[config.mk]
export PLATFORM = asap7
export DESIGN_NAME = demux1to16_7b_reg
export DESIGN_NICKNAME = d
export VERILOG_FILES = /design/src/rtl/demux1to16_7b_reg.sv
export SDC_FILE = /design/constraint.sdc
export NUM_CORES = 1
export LEC_CHECK = 0
export BUFFER_PORTS_ARGS = -buffer_cell BUFx2_ASAP7_75t_R
export CAP_MARGIN = 25
export CORE_MARGIN = 0.5
export CORE_UTILIZATION = 25
export CORNER = BC
export DETAILED_ROUTE_END_ITERATION = 10
export PLACE_DENSITY_LB_ADDON = 0.15
export RECOVER_POWER = 25
export SLEW_MARGIN = 20
export SYNTH_ARGS = -nofsm -noshare
export SYNTH_HDL_FRONTEND = slang
export SYNTH_HIERARCHICAL = 1
export SYNTH_MINIMUM_KEEP_SIZE = 0
export SYNTH_SLANG_ARGS = --single-unit
[constraint.sdc]
# times in ps, capacitances in fF
create_clock -name Clock -period 560 [get_ports Clock]
set_clock_uncertainty 5 [all_clocks]
set_input_delay 140 -clock Clock [delete_from_list [all_inputs] [get_ports Clock]]
set_output_delay 140 -clock Clock [all_outputs]
set_load 0.5 [all_outputs]
[src/rtl/demux1to16_7b_reg.sv]
// Registered 1-to-16 demux for 7-bit segment patterns with single, burst-fill and clear-sweep writes.
// Optional accepted-write counter on WrCount when WRITE_COUNT_EN is defined.

module demux_slot #(
    parameter int              WIDTH     = 7,
    parameter logic [WIDTH-1:0] CLEAR_VAL = 7'h7F
) (
    input  logic             clk,
    input  logic             rst_n,
    input  logic             we,
    input  logic [WIDTH-1:0] d,
    output logic [WIDTH-1:0] q
);
    logic [WIDTH-1:0] slot_q, slot_d;

    always_comb slot_d = we ? d : slot_q;

    always_ff @(posedge clk or negedge rst_n) begin
        if (!rst_n) slot_q <= CLEAR_VAL;
        else        slot_q <= slot_d;
    end

    assign q = slot_q;
endmodule

module demux1to16_7b_reg #(
    parameter int              WIDTH     = 7,
    parameter logic [WIDTH-1:0] CLEAR_VAL = 7'h7F
) (
    input  logic             Clock,
    input  logic             Resetn,
    input  logic [3:0]       S,
    input  logic [WIDTH-1:0] W,
    input  logic             Valid,
    output logic             Ready,
    input  logic             Burst,
    input  logic             Clear,
    output logic             Busy,
    output logic [WIDTH-1:0] F0, F1, F2, F3, F4, F5, F6, F7,
    output logic [WIDTH-1:0] F8, F9, F10, F11, F12, F13, F14, F15
`ifdef WRITE_COUNT_EN
    ,
    output logic [7:0]       WrCount
`endif
);
    typedef enum logic [1:0] {ST_IDLE, ST_BURST, ST_CLEAR} state_e;

    state_e            state_q, state_d;
    logic [3:0]        ptr_q, ptr_d;
    logic [4:0]        cnt_q, cnt_d;
    logic              accept;
    logic              wr_en;
    logic [3:0]        wr_addr;
    logic [WIDTH-1:0]  wr_data;
    logic [15:0]       slot_we;
    logic [15:0][WIDTH-1:0] f_q;

    // State register
    always_ff @(posedge Clock or negedge Resetn) begin
        if (!Resetn) begin
            state_q <= ST_IDLE;
            ptr_q   <= 4'd0;
            cnt_q   <= 5'd0;
        end else begin
            state_q <= state_d;
            ptr_q   <= ptr_d;
            cnt_q   <= cnt_d;
        end
    end

    // Next state and write routing
    always_comb begin
        state_d = state_q;
        ptr_d   = ptr_q;
        cnt_d   = cnt_q;
        wr_en   = 1'b0;
        wr_addr = S;
        wr_data = W;
        case (state_q)
            ST_IDLE: begin
                if (Clear) begin
                    state_d = ST_CLEAR;
                    ptr_d   = 4'd0;
                end else if (Burst) begin
                    state_d = ST_BURST;
                    ptr_d   = S;
                    cnt_d   = 5'd0;
                    if (accept) begin
                        wr_en = 1'b1;
                        ptr_d = S + 4'd1;
                        cnt_d = 5'd1;
                    end
                end else if (accept) begin
                    wr_en = 1'b1;
                end
            end
            ST_BURST: begin
                if (Clear) begin
                    state_d = ST_CLEAR;
                    ptr_d   = 4'd0;
                end else if (accept) begin
                    wr_en   = 1'b1;
                    wr_addr = ptr_q;
                    ptr_d   = ptr_q + 4'd1;
                    cnt_d   = (cnt_q >= 5'd16) ? 5'd16 : cnt_q + 5'd1;
                    if (cnt_d == 5'd16) state_d = ST_IDLE;
                end
            end
            ST_CLEAR: begin
                wr_en   = 1'b1;
                wr_addr = ptr_q;
                wr_data = CLEAR_VAL;
                ptr_d   = ptr_q + 4'd1;
                if (ptr_q == 4'd15) state_d = ST_IDLE;
            end
            default: state_d = ST_IDLE;
        endcase
    end

    // Handshake outputs; Ready is held low while reset is asserted
    always_comb begin
        Ready  = Resetn & (state_q != ST_CLEAR) & ~Clear;
        Busy   = (state_q != ST_IDLE);
        accept = Valid & Ready;
    end

    always_comb begin
        slot_we = '0;
        slot_we[wr_addr] = wr_en;
    end

    genvar gi;
    generate
        for (gi = 0; gi < 16; gi++) begin : g_slot
            demux_slot #(.WIDTH(WIDTH), .CLEAR_VAL(CLEAR_VAL)) u_slot (
                .clk   (Clock),
                .rst_n (Resetn),
                .we    (slot_we[gi]),
                .d     (wr_data),
                .q     (f_q[gi])
            );
        end
    endgenerate

    assign F0  = f_q[0];  assign F1  = f_q[1];  assign F2  = f_q[2];  assign F3  = f_q[3];
    assign F4  = f_q[4];  assign F5  = f_q[5];  assign F6  = f_q[6];  assign F7  = f_q[7];
    assign F8  = f_q[8];  assign F9  = f_q[9];  assign F10 = f_q[10]; assign F11 = f_q[11];
    assign F12 = f_q[12]; assign F13 = f_q[13]; assign F14 = f_q[14]; assign F15 = f_q[15];

`ifdef WRITE_COUNT_EN
    logic [7:0] wr_cnt_q, wr_cnt_d;

    always_comb wr_cnt_d = (accept && wr_cnt_q != 8'hFF) ? wr_cnt_q + 8'd1 : wr_cnt_q;

    always_ff @(posedge Clock or negedge Resetn) begin
        if (!Resetn) wr_cnt_q <= 8'd0;
        else         wr_cnt_q <= wr_cnt_d;
    end

    assign WrCount = wr_cnt_q;
`endif
endmodule

# Word level (Yosys, flattened, before mapping)
# Cells that the tools add are included.
[word_totals]
ff_bits = 123
latch_bits = 0
mem_bits_rw = 0
romBits = 0
in_bits = 16
n_memories = 0
[op_classes]
n_addsub = 3
multipliers = 0
div_mod_pow = 0
order_cmp = 3
n_eq_ne = 13
shifts = 0
muxes = 29
bitwise_logic = 5
reduce_logical = 9
[ops]
columns = ["op", "n"]
rows = [
  ["4-bit 2-to-1 mux", 7],
  ["5-bit 2-to-1 mux", 5],
  ["16-bit AND", 1],
  ["2-bit 2-to-1 mux", 6],
  ["2-bit != test, second input constant", 6],
  ["4-bit case mux with 3 select lines", 1],
  ["5-bit case mux with 2 select lines", 1],
  ["3-bit != test, second input constant", 3],
  ["4-bit by 1-bit adder with 4-bit output, second input constant", 2],
  ["4-bit case mux with 2 select lines", 1],
  ["7-bit 2-to-1 mux", 1],
  ["2-bit case mux with 3 select lines", 1],
  ["5-bit by 1-bit adder with 5-bit output, second input constant", 1],
  ["5-bit equality test, second input constant", 1],
  ["5-bit >= comparator, second input constant", 1],
  ["4-bit by 5-bit < comparator with 1-bit output, second input constant", 1],
  ["5-bit AND reduction", 1],
  ["1-bit demux with 4-bit select", 1],
  ["4-bit equality test, second input constant", 1],
  ["4-bit by 1-bit >= comparator with 1-bit output, second input constant", 1],
  ["1-bit 2-to-1 mux", 4],
  ["4-bit AND reduction", 1],
  ["2-bit nonzero test", 2],
  ["1-bit AND", 3],
  ["9 further kinds", 9],
]

# Depth between registers and ports, before layout
# Gate-level depths: netlist of the first run.
[logic_depth]
word_depth = 12
ltp_mapped = 11

# Hierarchy
# The synthesis of the first run kept the hierarchy.
[modules_own_cells]
columns = ["module", "n_inst", "cells_each", "area_each_um2", "seq_area_each_um2"]
rows = [
  ["demux_slot", 16, 31, 4.680, 2.654],
  ["demux1to16_7b_reg", 1, 154, 18.517, 4.170],
]

# Least setup slack after synthesis of the first run
# Ideal clock, no wire load.
[synth_path]
path_kind = "input port to output port"
from = "in Clear"
to = "out Ready"
arrival_ps = 180.5
required_time_ps = 415.0
slack_ps = 234.5
cell_stages = 3
path_buffers = 1
cell_sequence = "BUFx6f -> INVx2 -> AND3x1"
[synth_between]
elab_chain_len = 2
[synth_rtl]
columns = ["element", "line_no", "rtl"]
rows = [
  ["start: declaration", "37", "input logic Clear,"],
  ["1-bit inverter", "122", "Ready = Resetn & (state_q != ST_CLEAR) & ~Clear;"],
  ["1-bit AND", "122", ""],
  ["end: declaration", "35", "output logic Ready,"],
]
# No other way between the ends.

# Worst setup path after layout of the first run
[layout_path]
from = "in Resetn"
to = "out Ready"
[layout_between]
elab_chain_len = 2
[layout_rtl]
columns = ["element", "line_no", "rtl"]
rows = [
  ["start: declaration", "31", "input logic Resetn,"],
  ["1-bit AND (2 in a row)", "122", ""],
]
# No other way between the ends.

==> results.ini, run 1 <==
[finish]
nets = 882
area_delta_synth_final_pct = 17.1
n_antenna_cell = 0
fin_util_pct = 29.6
drive_gt1_share_pct = 29.6
n_fill_cell = 1844

[worst_setup_path]
crit_slowest_cell = BUFx2
crit_type = input port to output pin
start_kind = input port
worstPathMaxFanout = 27
critPathMaxStageDelay_ps = 44
arrival_ps = 241
r2r_slack_ps = 244
setup.worst_path.end_class = output pin
cp_common_cell = BUFx2
cp.required_ps = 415
path_cells = BUFx2 -> AND3x1 -> BUFx2

[sta]
max-slew-margin-rel_pct = 7.67
max_freq_mhz = 2590
fin_tns_setup_ps = 0
setup_violations = 0
hold_violations = 0
worstMarginPinSlew_ps = 295
slew_viol_final = 0
fin_crit_sh_pct = 69.0
rsz0062_at_grt = false
fin_ws_ps = 174
finalCriticalPeriod_ps = 386

[synth]
netlist.top_cell.by_area = DFFASRHQNx1
synth_ff_type = DFFASRHQNx1
synthTopCellsByCount = 124 x INVx1, 123 x DFFASRHQNx1, 121 x NOR2x1, 83 x AO21x1, 50 x AO21x2
synthDominantCellAreaShare_pct = 49.9
synth_cell_type_count = 35
synth_most_common_cell = INVx1
synthCells = 650
ys_async_sr_fraction_pct = 100
syn_area_um2 = 93.4
yosys_warnings = 48
ys_top_cells_by_area = DFFASRHQNx1 50%, NOR2x1 11%, AO21x1 7.8%
avgSynthCellArea_um2 = 0.144
ys_ff_latch = 123
synth_seq_area_share_pct = 49.9

[floorplan]
die_area_um2 = 413
core_um2 = 370
die_h_um = 20.3
dieWidth_um = 20.3
num_rows = 71
ios = 130
start_util_pct = 25.3

[drt]
wl_per_cell_um = 2.12
wirelength_um = 2160
ant_nets = 0
drt-vias-per-instance = 6.11
vias = 6228
post-route-drc-count = 0
firstDrtPassIters = 4
drt-initial-drc-count = 145

[global_route]
grt-ovfl-total = 0
grt_max_degree = 59
grt_pass1_vias = 5485
gr-usage-all-layers_pct = 6.48
grt_first_pass_wirelength_um = 3200

[place]
portBuffers = 129
pre_cts_ws_ps = 176
place_congestion = 0.521
detailed_place_hpwl_um = 1430

[job]
cap_violations = 0

[cts]
cts_root_buffer = BUFx4
h-tree-depth = 4
clock_path_buffers = 2
cts_setup_buffers = 0
numCtsBuffers = 17
cts_resized = 0
clock_latency_ps = 62
clk_pin_slew_ps = 11
cts_tree = built
cts_hold_buf = 0
cts_sinks = 123

[pwr]
p_leak_nw = 50.3
pwr_density_cell_nw_per_um2 = 17500
irDropWorstVdd_mv = 2.79

[hold_path]
min_path_type = register to register

[run_status]
status = finished clean

==> state kept, by name, indices dropped and copies added, names as in the netlist <==
signal,flops
cnt_q,5
g_slot.u_slot/q,112
ptr_q,4
state_q,2
==> critical path: cells and delay by family <==
kind | cells | cell delay [ps]
AND/OR/NAND/NOR | 1 | 31
buffers and inverters | 2 | 58
==> cell families after synthesis <==
group	after synthesis	synth area share, %
and+or+nand+nor	174	17.1
buffers and inverters	167	14.1
DFF	123	49.9
xor gates and xnor gates	4	0.687
AOI/OAI and AO/OA	165	17.3
other	17	0.796
==> cell usage in the layout (no fill, tap or decap), drive strengths merged, types with 2 or more instances in the layout <==
master	synthesis	final
BUF	40	157
AO21	133	133
INV	127	131
NOR2	127	127
DFFASRHQN	123	123
TIEHI	17	123
AND2	14	14
OR3	10	10
NAND2	9	9
OA211	7	7
OA21	7	7
AO32	6	6
AND4	6	6
AOI21	5	5
XNOR2	4	4
AND3	4	4
AOI22	2	2
OR2	2	2
AO221	2	2
==> per-layer routing <==
layer / up-vias / track usage (%) / wire, µm
M1: 2305 / - / -
M2: 3552 / 16.4 / 985
M3: 288 / 11.6 / 988
M4: 83 / 2.09 / 128
M5: 0 / 1.98 / 61
M6: 0 / 0 / 0
M7: - / 0 / 0
==> metrics by stage <==
| stage | hold slack (ps) | std cells | area, µm² | total power [mW] |
|---|---|---|---|---|
| 3_3_place_gp | 37.9 | 989 | 104 | 1.54 |
| 2_1_floorplan | 35.1 | 756 | 98.0 | 1.35 |
| 4_1_cts | 39.5 | 1019 | 110 | 1.93 |
| 3_5_place_dp | 39.2 | 989 | 104 | 1.54 |
| 5_1_grt | 41.2 | 1019 | 109 | 2.00 |
| 6_report | 38.9 | 1019 | 109 | 1.91 |
==> layout make-up <==
class	instances	area, µm²	area share, %
Clock buffer	26	5.02	4.58
Clock inverter	4	0.306	0.280
Inverter	127	5.63	5.14
Multi-Input combinational cell	343	32.8	29.9
Sequential cell	123	46.6	42.6
Tap cell	142	4.14	3.78
Tie cell	123	5.38	4.92
Timing Repair Buffer	131	9.55	8.73
==> where the power goes <==
part	total (mW)	internal, mW	switching [mW]
Sequential	0.727	0.587	0.140
Combinational	0.798	0.441	0.358
Clock	0.388	0.250	0.138
==> worst paths after layout <==
path                       cells past startpoint                      to       start
max in group asynchronous                      2  g_slot[12].u_slot/q[2]      Resetn
hold / removal                                 1                cnt_q[4]    cnt_q[4]
setup / recovery                               3                   Ready      Resetn
setup reg to reg                               7  g_slot[11].u_slot/q[5]  state_q[0]
min in group asynchronous                      1                cnt_q[4]      Resetn
hold reg to reg                                1                cnt_q[4]    cnt_q[4]
Note: power is estimated with default switching activity, not from simulation.
==> inputs of run 2 (changes only) <==
--- a/config.mk
+++ b/config.mk
@@ -5,6 +5,7 @@
 export SDC_FILE = /design/constraint.sdc
 export NUM_CORES = 1
 export LEC_CHECK = 0
+export ABC_AREA = 1
 export BUFFER_PORTS_ARGS = -buffer_cell BUFx2_ASAP7_75t_R
 export CAP_MARGIN = 25
 export CORE_MARGIN = 0.5
==> constraint.sdc (replaced) <==
# times in ps, capacitances in fF
create_clock -name Clock -period 330 [get_ports Clock]
set_clock_uncertainty 5 [all_clocks]
set_input_delay 82.5 -clock Clock [delete_from_list [all_inputs] [get_ports Clock]]
set_output_delay 82.5 -clock Clock [all_outputs]
set_load 0.5 [all_outputs]
==> run 2 against run 1 <==
Effect of this change:
- the run now ends with capacitance limit unresolved
- largest power group unchanged
- die area increased by 6.2%
- sequential share of layout area decreased by 3.7 points
- largest cell class unchanged
- clock power increased by 64%
==> results.ini, run 2 <==
[job]
cap_violations = 1  ; +1

[worst_setup_path]
start_kind = input port
crit_type = input port to async pin
critPathMaxStageDelay_ps = 122  ; +78 ps
worstPathMaxFanout = 88  ; +230%
cp.required_ps = 356  ; -59 ps
r2r_slack_ps = 31  ; -213 ps
cpLargestDelayFamily = buffers and inverters
arrival_ps = 336  ; +95 ps
setup.worst_path.end_class = async pin
crit_slowest_cell = BUFx3
crit_buf_inv = 3  ; +1
path_cells = BUFx4 -> BUFx2 -> BUFx3

[cts]
clk_pin_slew_ps = 11  ; about the same
cts_tree = built
clock_latency_ps = 63  ; about the same
cts_root_buffer = BUFx4
h-tree-depth = 4  ; unchanged
cts_sinks = 123  ; unchanged
cts_setup_buffers = 0  ; unchanged
cts_hold_buf = 0  ; unchanged
clock_path_buffers = 2  ; unchanged
cts_resized = 0  ; unchanged
numCtsBuffers = 17  ; unchanged

[drt]
ant_nets = 0  ; unchanged
drt-vias-per-instance = 5.85  ; -4.2%
wl_per_cell_um = 2.07  ; -2.6%
drt-initial-drc-count = 59  ; -59%
wirelength_um = 2210  ; +2.2%
firstDrtPassIters = 4  ; unchanged
post-route-drc-count = 0  ; unchanged
vias = 6257  ; +0.47%

[finish]
area_delta_synth_final_pct = 20.3
fin_cells = 1069  ; +4.9%
largest_reg_flops = 112  ; unchanged
n_antenna_cell = 0  ; unchanged
drive_gt1_share_pct = 30.0  ; +0.36 points
nets = 926  ; +5.0%
n_fill_cell = 2026  ; +9.9%
most-common-layout-cells = 130 x BUFx2, 129 x INVx1, 125 x OAI21x1
final_common_cell = BUFx2

[sta]
finalCriticalPeriod_ps = 310
fin_ws_ps = 19.8  ; -154 ps
hold_violations = 0  ; unchanged
fin_tns_setup_ps = 0  ; unchanged
worstMarginPinSlew_ps = 278  ; -17.0 ps
max_freq_mhz = 3220
rsz0062_at_grt = false
max-slew-margin-rel_pct = 13.0  ; +5.3 points
setup_violations = 0  ; unchanged
fin_crit_sh_pct = 94.0
slew_viol_final = 0  ; unchanged

[global_route]
grt_max_degree = 89  ; +51%
grt_first_pass_wirelength_um = 3420  ; +6.8%
grt-ovfl-total = 0  ; unchanged
grt_pass1_vias = 5890  ; +7.4%
gr-usage-all-layers_pct = 6.51  ; +0.026 points

[synth]
synth_ff_type = DFFASRHQNx1
netlist.top_cell.by_area = DFFASRHQNx1
yosys_warnings = 48  ; unchanged
ys_top_cells_by_area = DFFASRHQNx1 47%, OAI21x1 15%, NAND2x2 9.1%
synth_most_common_cell = INVx1
synthCells = 658  ; +1.2%
syn_area_um2 = 99.5  ; +6.6%
synth_cell_type_count = 25  ; -29%
synthTopCellsByCount = 129 x INVx1, 125 x OAI21x1, 123 x DFFASRHQNx1, 80 x NAND2x1, 62 x NAND2x2
synth_seq_area_share_pct = 46.9  ; -3.1 points
ys_ff_latch = 123  ; unchanged
avgSynthCellArea_um2 = 0.151  ; +5.3%
ys_async_sr_fraction_pct = 100  ; unchanged
synthDominantCellAreaShare_pct = 46.9  ; -3.1 points

[floorplan]
num_rows = 73  ; +2.8%
core_um2 = 392  ; +6.0%
die_area_um2 = 439  ; +6.2%
dieWidth_um = 21.0  ; +3.1%
die_h_um = 21.0  ; +3.1%
ios = 130  ; unchanged
start_util_pct = 25.4  ; +0.14 points

[pwr]
irDropWorstVdd_mv = 4.78  ; +72%
pwr_density_cell_nw_per_um2 = 26400  ; +51%
p_leak_nw = 63.1  ; +25%

[place]
portBuffers = 129  ; unchanged
place_congestion = 0.523  ; +0.42%
placed_cells = 1037  ; +4.9%
pre_cts_ws_ps = 14.0  ; -162 ps
detailed_place_hpwl_um = 1590  ; +11%

[hold_path]
min_path_type = register to register

[run_status]
status = finished with violations
violations = capacitance limit

==> run 2: per-layer routing <==
metal  vias up  routed length, µm  global-route usage [%]  share of wire [%]
M1        2354                  -                       -                  -
M2        3565               1020                    16.4                 46
M3         256               1010                    11.9                 45
M4          82                120                    1.82                5.4
M5           0                 62                    1.96                2.8
M6           0                  0                       0                  0
M7           -                  0                       0                  0
==> run 2: path summary, 6_finish.rpt <==
path                                                to  depth (start not counted)                   from
max in group Clock              g_slot[10].u_slot/q[4]                         11             state_q[1]
worst max-delay path            g_slot[15].u_slot/q[2]                          3                 Resetn
worst min register to register   g_slot[5].u_slot/q[6]                          1  g_slot[5].u_slot/q[6]
worst max register to register  g_slot[10].u_slot/q[4]                         11             state_q[1]
worst min-delay path             g_slot[5].u_slot/q[6]                          1  g_slot[5].u_slot/q[6]
min in group asynchronous                     ptr_q[0]                          2                 Resetn
==> run 2: area by class of cell <==
type                       count  area, µm²  area share, %
sequential                   123       46.6           38.9
multi-input combinational    350       39.1           32.7
timing repair buffer         163       13.3           11.1
inverter                     132       5.82           4.86
tie                          123       5.38           4.49
tap                          146       4.26           3.56
clock buffer                  21       4.14           3.46
clock inverter                11       1.02          0.853
==> run 2: logic make-up after synthesis <==
| group | count (synthesis) | synth area share (%) |
|---|---|---|
| simple gates | 192 | 21.1 |
| other cells | 17 | 0.747 |
| buf+inv | 168 | 13.1 |
| flops | 123 | 46.9 |
| compound gates | 158 | 18.2 |
==> run 2: per-stage QoR <==
stage / power (mW) / area (µm²) / util [%] / hold slack [ps]
floorplan: 2.16 / 104 / - / 31.8
global placement: 2.57 / 115 / 29.3 / 33.0
detailed placement: 2.58 / 115 / 29.3 / 33.1
CTS: 3.22 / 120 / 30.6 / 33.5
global route: 3.32 / 120 / 30.6 / 32.9
finish: 3.16 / 120 / 30.6 / 33.0
==> run 2: report_power, final <==
part           switching [mW]  internal (mW)  total (mW)
logic                   0.721          0.576        1.30
clock network           0.265          0.373       0.638
registers               0.242          0.986        1.23
